### src/rtl/br_resolve_if.sv
// Handshake bundle between fetch/execute and the branch-resolution controller.
// Size DEPTH to match the controller so inflight_o widths agree.
interface br_resolve_if #(
    parameter int DEPTH = 4
);
    logic                         pred_valid_i;
    logic                         pred_taken_i;
    logic [31:0]                  pred_pc_i;
    logic [31:0]                  pred_target_i;
    logic                         pred_ready_o;
    logic                         res_valid_i;
    logic                         res_taken_i;
    logic [31:0]                  res_target_i;
    logic                         upd_valid_o;
    logic                         upd_miss_o;
    logic                         redirect_o;
    logic [31:0]                  redirect_pc_o;
    logic                         flush_o;
    logic [$clog2(DEPTH+1)-1:0]   inflight_o;

    modport master (
        output pred_valid_i, pred_taken_i, pred_pc_i, pred_target_i,
        output res_valid_i, res_taken_i, res_target_i,
        input  pred_ready_o, upd_valid_o, upd_miss_o, redirect_o,
        input  redirect_pc_o, flush_o, inflight_o
    );

    modport slave (
        input  pred_valid_i, pred_taken_i, pred_pc_i, pred_target_i,
        input  res_valid_i, res_taken_i, res_target_i,
        output pred_ready_o, upd_valid_o, upd_miss_o, redirect_o,
        output redirect_pc_o, flush_o, inflight_o
    );
endinterface

### src/rtl/br_resolve_ctrl.sv
// In-order queue of fetch branch predictions checked against execute resolution.
// Drives predictor training, fetch redirect and a timed flush. Define BR_CTRL_STATS_EN for stat counters.
module br_resolve_ctrl #(
    parameter int DEPTH        = 4,
    parameter int FLUSH_CYCLES = 2
) (
    input  logic        clk,
    input  logic        reset_n,
`ifdef BR_CTRL_STATS_EN
    output logic [31:0] stat_resolved_o,
    output logic [31:0] stat_miss_o,
    output logic        stat_err_o,
`endif
    br_resolve_if.slave bus
);
    localparam int PTR_W = $clog2(DEPTH);
    localparam int CNT_W = $clog2(DEPTH + 1);
    localparam int FC_W  = (FLUSH_CYCLES > 1) ? $clog2(FLUSH_CYCLES) : 1;

    localparam logic [CNT_W-1:0] FULL_CNT   = CNT_W'(DEPTH);
    localparam logic [FC_W-1:0]  FLUSH_LAST = FC_W'(FLUSH_CYCLES - 1);

    localparam logic [0:0] ST_RUN   = 1'b0;
    localparam logic [0:0] ST_FLUSH = 1'b1;

    logic [0:0]       state_q;
    logic [FC_W-1:0]  fcnt_q;
    logic [CNT_W-1:0] count_q;
    logic [PTR_W-1:0] rd_ptr_q;
    logic [PTR_W-1:0] wr_ptr_q;

    logic [31:0] q_pc     [DEPTH];
    logic        q_taken  [DEPTH];
    logic [31:0] q_target [DEPTH];

    logic        upd_vld_p1;
    logic        upd_miss_p1;
    logic        redir_p1;
    logic [31:0] redir_pc_p1;

    logic run;
    logic pred_ready;
    logic res_fire;
    logic mispred;
    logic push;
    logic pop;
    logic head_taken;
    logic [31:0] head_target;

    // The branch PC is carried for each in-flight record; nothing consumes it yet.
    logic unused_head_pc;

    assign run            = (state_q == ST_RUN);
    assign pred_ready     = run && (count_q != FULL_CNT);
    assign head_taken     = q_taken[rd_ptr_q];
    assign head_target    = q_target[rd_ptr_q];
    assign unused_head_pc = ^q_pc[rd_ptr_q];

    assign res_fire = run && bus.res_valid_i && (count_q != '0);
    assign mispred  = res_fire &&
                      ((bus.res_taken_i != head_taken) || (bus.res_target_i != head_target));
    assign push     = bus.pred_valid_i && pred_ready;
    assign pop      = res_fire && !mispred;

    // p0 -> p1: queue bookkeeping, flush sequencing and registered resolution outputs
    always_ff @(posedge clk or negedge reset_n) begin
        if (!reset_n) begin
            state_q     <= ST_RUN;
            fcnt_q      <= '0;
            count_q     <= '0;
            rd_ptr_q    <= '0;
            wr_ptr_q    <= '0;
            upd_vld_p1  <= 1'b0;
            upd_miss_p1 <= 1'b0;
            redir_p1    <= 1'b0;
            redir_pc_p1 <= '0;
        end else begin
            upd_vld_p1  <= res_fire;
            upd_miss_p1 <= mispred;
            redir_p1    <= mispred;
            if (mispred) begin
                redir_pc_p1 <= bus.res_target_i;
            end

            if (mispred) begin
                count_q  <= '0;
                rd_ptr_q <= '0;
                wr_ptr_q <= '0;
                state_q  <= ST_FLUSH;
                fcnt_q   <= FLUSH_LAST;
            end else if (state_q == ST_FLUSH) begin
                if (fcnt_q == '0) begin
                    state_q <= ST_RUN;
                end else begin
                    fcnt_q <= fcnt_q - FC_W'(1);
                end
            end else begin
                if (push) begin
                    wr_ptr_q <= wr_ptr_q + PTR_W'(1);
                end
                if (pop) begin
                    rd_ptr_q <= rd_ptr_q + PTR_W'(1);
                end
                case ({push, pop})
                    2'b10:   count_q <= count_q + CNT_W'(1);
                    2'b01:   count_q <= count_q - CNT_W'(1);
                    default: count_q <= count_q;
                endcase
            end
        end
    end

    // Entry storage is plain data; the pointers alone decide what is valid.
    always_ff @(posedge clk) begin
        if (push && !mispred) begin
            q_pc[wr_ptr_q]     <= bus.pred_pc_i;
            q_taken[wr_ptr_q]  <= bus.pred_taken_i;
            q_target[wr_ptr_q] <= bus.pred_target_i;
        end
    end

    assign bus.pred_ready_o  = pred_ready;
    assign bus.upd_valid_o   = upd_vld_p1;
    assign bus.upd_miss_o    = upd_miss_p1;
    assign bus.redirect_o    = redir_p1;
    assign bus.redirect_pc_o = redir_pc_p1;
    assign bus.flush_o       = (state_q == ST_FLUSH);
    assign bus.inflight_o    = count_q;

`ifdef BR_CTRL_STATS_EN
    function automatic logic [31:0] sat_inc(input logic [31:0] v);
        return (v == 32'hFFFF_FFFF) ? v : v + 32'd1;
    endfunction

    // p1 -> p2: statistics follow the registered training strobes
    always_ff @(posedge clk or negedge reset_n) begin
        if (!reset_n) begin
            stat_resolved_o <= '0;
            stat_miss_o     <= '0;
            stat_err_o      <= 1'b0;
        end else begin
            if (upd_vld_p1) begin
                stat_resolved_o <= sat_inc(stat_resolved_o);
            end
            if (upd_vld_p1 && upd_miss_p1) begin
                stat_miss_o <= sat_inc(stat_miss_o);
            end
            if (run && bus.res_valid_i && (count_q == '0)) begin
                stat_err_o <= 1'b1;
            end
        end
    end
`endif
endmodule

### src/flat_wrapper.sv
// flat-port wrapper written by rule: the top's interface ports become plain ports
module br_resolve_ctrl_flat 
#(
    parameter int DEPTH        = 4,
    parameter int FLUSH_CYCLES = 2
)
  (clk, reset_n, bus_pred_valid_i, bus_pred_taken_i, bus_pred_pc_i, bus_pred_target_i, bus_res_valid_i, bus_res_taken_i, bus_res_target_i, bus_pred_ready_o, bus_upd_valid_o, bus_upd_miss_o, bus_redirect_o, bus_redirect_pc_o, bus_flush_o, bus_inflight_o);
  br_resolve_if #(.DEPTH(DEPTH)) bus_i ();
  input  logic clk;
  input  logic reset_n;
  input wire logic [$bits(bus_i.pred_valid_i)-1:0] bus_pred_valid_i;
  input wire logic [$bits(bus_i.pred_taken_i)-1:0] bus_pred_taken_i;
  input wire logic [$bits(bus_i.pred_pc_i)-1:0] bus_pred_pc_i;
  input wire logic [$bits(bus_i.pred_target_i)-1:0] bus_pred_target_i;
  input wire logic [$bits(bus_i.res_valid_i)-1:0] bus_res_valid_i;
  input wire logic [$bits(bus_i.res_taken_i)-1:0] bus_res_taken_i;
  input wire logic [$bits(bus_i.res_target_i)-1:0] bus_res_target_i;
  output wire logic [$bits(bus_i.pred_ready_o)-1:0] bus_pred_ready_o;
  output wire logic [$bits(bus_i.upd_valid_o)-1:0] bus_upd_valid_o;
  output wire logic [$bits(bus_i.upd_miss_o)-1:0] bus_upd_miss_o;
  output wire logic [$bits(bus_i.redirect_o)-1:0] bus_redirect_o;
  output wire logic [$bits(bus_i.redirect_pc_o)-1:0] bus_redirect_pc_o;
  output wire logic [$bits(bus_i.flush_o)-1:0] bus_flush_o;
  output wire logic [$bits(bus_i.inflight_o)-1:0] bus_inflight_o;
  assign bus_i.pred_valid_i = bus_pred_valid_i;
  assign bus_i.pred_taken_i = bus_pred_taken_i;
  assign bus_i.pred_pc_i = bus_pred_pc_i;
  assign bus_i.pred_target_i = bus_pred_target_i;
  assign bus_i.res_valid_i = bus_res_valid_i;
  assign bus_i.res_taken_i = bus_res_taken_i;
  assign bus_i.res_target_i = bus_res_target_i;
  assign bus_pred_ready_o = bus_i.pred_ready_o;
  assign bus_upd_valid_o = bus_i.upd_valid_o;
  assign bus_upd_miss_o = bus_i.upd_miss_o;
  assign bus_redirect_o = bus_i.redirect_o;
  assign bus_redirect_pc_o = bus_i.redirect_pc_o;
  assign bus_flush_o = bus_i.flush_o;
  assign bus_inflight_o = bus_i.inflight_o;
  br_resolve_ctrl #(.DEPTH(DEPTH), .FLUSH_CYCLES(FLUSH_CYCLES)) u_core (.clk(clk), .reset_n(reset_n), .bus(bus_i));
endmodule
### config.mk
export PLATFORM = ihp-sg13g2
export DESIGN_NAME = br_resolve_ctrl_flat
export DESIGN_NICKNAME = d
export VERILOG_FILES = /design/src/rtl/br_resolve_if.sv /design/src/rtl/br_resolve_ctrl.sv /design/src/flat_wrapper.sv
export SDC_FILE = /design/constraint.sdc
export NUM_CORES = 1
export LEC_CHECK = 0
export CORE_MARGIN = 20
export CORE_UTILIZATION = 35
export DETAILED_ROUTE_END_ITERATION = 10
export DONT_BUFFER_PORTS = 1
export HOLD_SLACK_MARGIN = 0.08
export PLACE_DENSITY = 0.55
export SLEW_MARGIN = 10
export SYNTH_ARGS = -nofsm -noshare
export SYNTH_HDL_FRONTEND = slang
export SYNTH_SLANG_ARGS = --single-unit
### constraint.sdc
create_clock -name clk -period 5.9 [get_ports clk]
set_clock_uncertainty 0.1 [all_clocks]
set_input_delay 0.295 -clock clk [delete_from_list [all_inputs] [get_ports clk]]
set_output_delay 0.295 -clock clk [all_outputs]
set_load 0.02 [all_outputs]
==> metrics.md <==
| Metric | Value |
|---|---|
| Final Hold Viols | 0 |
| Rows | 54 |
| Sinks on the clock net | 175 |
| Top cells by count, synth | mux2_1, dfrbpq_1, mux4_1 |
| Share of post-route cells with drive strength above 1 | 6.938% |
| Top post-synthesis cells by area | dfrbpq_1, mux2_1, mux4_1, buf_8, xnor2_1 |
| Global Route Usage Sum | 6.577% |
| Yosys top cell area share | 56.42% |
| Tapcell Cnt | 0 |
| Fmax | approximately 0.26 GHz |
| Hold WC Path Type | in2reg |
| Crit start category | register |
| Critical path arrival | 4.03 ns |
| Crit. Startpoint | u_core.rd_ptr_q[0] |
| Hold path start | bus_pred_valid_i |
| Critical-path top delay cell | buf_1 |
| Avg Vias per Cell | about 6 |
| Largest net degree at the start of global routing | 44 |
| First-pass GRT wire length | about 44,000 um |
| Cell mode on critical path | buf_1 |
| CP Cell Sequence | buf_1 > buf_1 > mux4_1 > xor2_1 > nor4_1 > nand2_1 > nor4_2 > a21o_2 > inv_8 > buf_1 > nor3_2 > buf_1 > buf_1 > mux2_1 |
| Ys flop type | dfrbpq_1 |
| Synth warn | 1 |
| # DRC | 0 |
| Max Slew Vio Count | 0 |
| Final ANT Viol Nets | 0 |
| Die span in x | 248.4 um |
| Antenna violations before repair | 0 |
| Worst-Skew Late Latency | 0.37 ns |
| Max-fanout violation count | 1 |
| Height of the die | 248.4 um |
| CTS H-tree depth | 5 |
| RSZ-0062 raised after global routing | no |
| Drt wl/cell | between 30 and 40 um |
| Num CTS Buffers | 49 |
| CTS tree | done |
| Worst slew pin tran | 0.4821 ns |
| Final instance area | 0.01837 mm^2 |
| Die Footprint | between 0.06 and 0.07 mm^2 |
| Vias | 4,921 |
| VDD IR max | 3049 uV |
| Setup Buffers After CTS | 0 |
| Vias in the first global route | 5,443 |
| Antenna diode count | 0 |
| Clock Tree Root | buf_8 |
| Post-Synthesis Cells | 563 |
| Number of DRC markers in iteration 0 | approximately 150 |
| Setup CP Type | reg2reg |
| Port-buffer cells | 0 |
| Final Critical Period | 3.885 ns |
| Status | finished, violations left |
| Yosys cell types | 35 |
| Most frequent cell after synthesis | mux2_1 |
| Placed cell areas | 0.01562 mm^2 |
| Mean Syn Cell Area | 26.99 um^2 |
| Crit share post-route | between 60% and 70% |
| Setup tns final | 0 ns |
| Ports | 142 |
| Lkg Pwr | 1.653 uW |
| Worst path max stage delay | 0.38 ns |
| Sequential area share after synthesis | 56.42% |
| DP HPWL | roughly 22,000 um |
| Synth Cell Area | 0.01520 mm^2 |
| Setup violators final | 0 |
| Starting Density | 35.82% |
| CTS Buffer Depth | 3 |
| Core region area | 0.04242 mm^2 |
| Crit. End Element | register |
| Post-synth top area cell | dfrbpq_1 |
| Crit Reg-Reg Startpoint | u_core.rd_ptr_q[0] |
| Slew headroom | 80.77% |
| Worst Path Max Fanout | 8 |
| TritonRoute pass-1 iters | 4 |
| Failing checks | fanout limit |
| Synth-to-Final Area Change | 20.90% |
| Nets@finish | 925 |
| Grt total ovfl | 0 |
| Clk slew on worst S/H paths | ~0.030 ns |
| CTS resizes | 0 |
| Worst EP required | roughly 6 ns |
| Power Dens Cells | 261.6 mW/mm^2 |
| Routed wire length | around 31,000 um |
| RePlAce Congestion | ~0.52 |
| Max Cap Viol | 0 |
| Register bit total from synthesis | 175 |
==> repair_timing <==
item                                   CTS  global route
hold buffers                            68             0
setup endpoints to repair                0             0
endpoints found under the hold margin  212             0
==> layer usage <==
layer   wire [um]  track usage, %  vias up
Metal4         93               0        0
Metal1          -               -     2605
Metal3      14150           10.87       31
Metal2      16340           15.97     2285
Metal5          0               0        -
==> worst paths after layout <==
check / to / slack (ns) / depth (start not counted)
setup / recovery: u_core.q_target[3][27] / 2.01 / 14
hold / removal: u_core.bus.inflight_o[0] / 0.15 / 4
setup reg to reg: u_core.q_target[3][27] / 2.01 / 14
hold reg to reg: u_core.fcnt_q / 0.19 / 2
max in group asynchronous: u_core.bus.inflight_o[0] / 4.52 / 4
min in group asynchronous: u_core.bus.redirect_pc_o[24] / 0.58 / 2
==> layout make-up <==
class	count	area (um^2)
inverters	13	83.46
clock inverters	15	81.65
fillers	2376	24050
multi-input cells	338	5726
repair buffers	114	1444
flip-flops and latches	175	8573
clock buffers	49	1504
tie cells	132	958.0
==> through the flow <==
step                      hold slack, ns  setup slack [ns]  cells  total power [uW]  utilization (%)
after CTS                         0.1218             1.906    829              4838            43.18
after global routing              0.1740             1.723    836              5003            43.30
final                             0.1526             2.015    836              4805            43.30
after global placement            0.1841             1.980    697              3533            36.83
after detailed placement          0.1879             1.921    697              3581            36.83
after floorplan                   0.1689             3.815    694              3391                -
==> critical path, delay by kind of cell, from the launching register on <==
kind	cells	cell delay, ns
mux	2	0.55
flops	1	0.26
buf+inv	6	1.60
simple gates	4	0.84
xor+xnor	1	0.14
compound gates	1	0.25
==> report_power, final <==
group / total (uW) / switching (uW) / internal (uW)
combinational: 900 / 341 / 558
sequential: 2700 / 298 / 2400
clock: 1210 / 392 / 812
==> cells in the final DEF (no fill, tap or decap), types with 7 or more instances in the layout <==
cell type	synthesis	final
inv_1	12	27
mux2_1	181	181
nand4_1	7	7
mux4_1	25	25
nand3_1	7	7
o21ai_1	12	12
a21oi_1	9	9
dlygate4sd3_1	0	68
dfrbpq_1	175	175
xor2_1	12	12
nand2_1	15	15
nand2b_1	8	8
tiehi	1	132
buf_1	6	46
buf_16	6	16
buf_8	18	33
nor2_1	9	9
xnor2_1	24	24
==> flip-flops by register name (all words and copies together), names as in the netlist <==
name / flops
u_core.bus.inflight_o: 3
u_core.bus.upd_miss_o: 1
u_core.rd_ptr_q: 2
u_core.q_target: 128
u_core.bus.flush_o: 1
u_core.bus.redirect_pc_o: 32
u_core.fcnt_q: 1
u_core.wr_ptr_q: 2
u_core.q_taken: 4
u_core.bus.upd_valid_o: 1
==> kinds of logic (layout without fill, tap and decap cells) <==
kind of cell,count (synthesis),count (layout),synth area share [%]
flops,175,175,56.42
xor+xnor,36,36,3.439
compound gates,26,26,1.683
mux,206,206,27.88
other cells,1,132,0.04776
simple gates,70,70,4.681
buf+inv,49,191,5.851
Power figures use the tool's default switching activity.
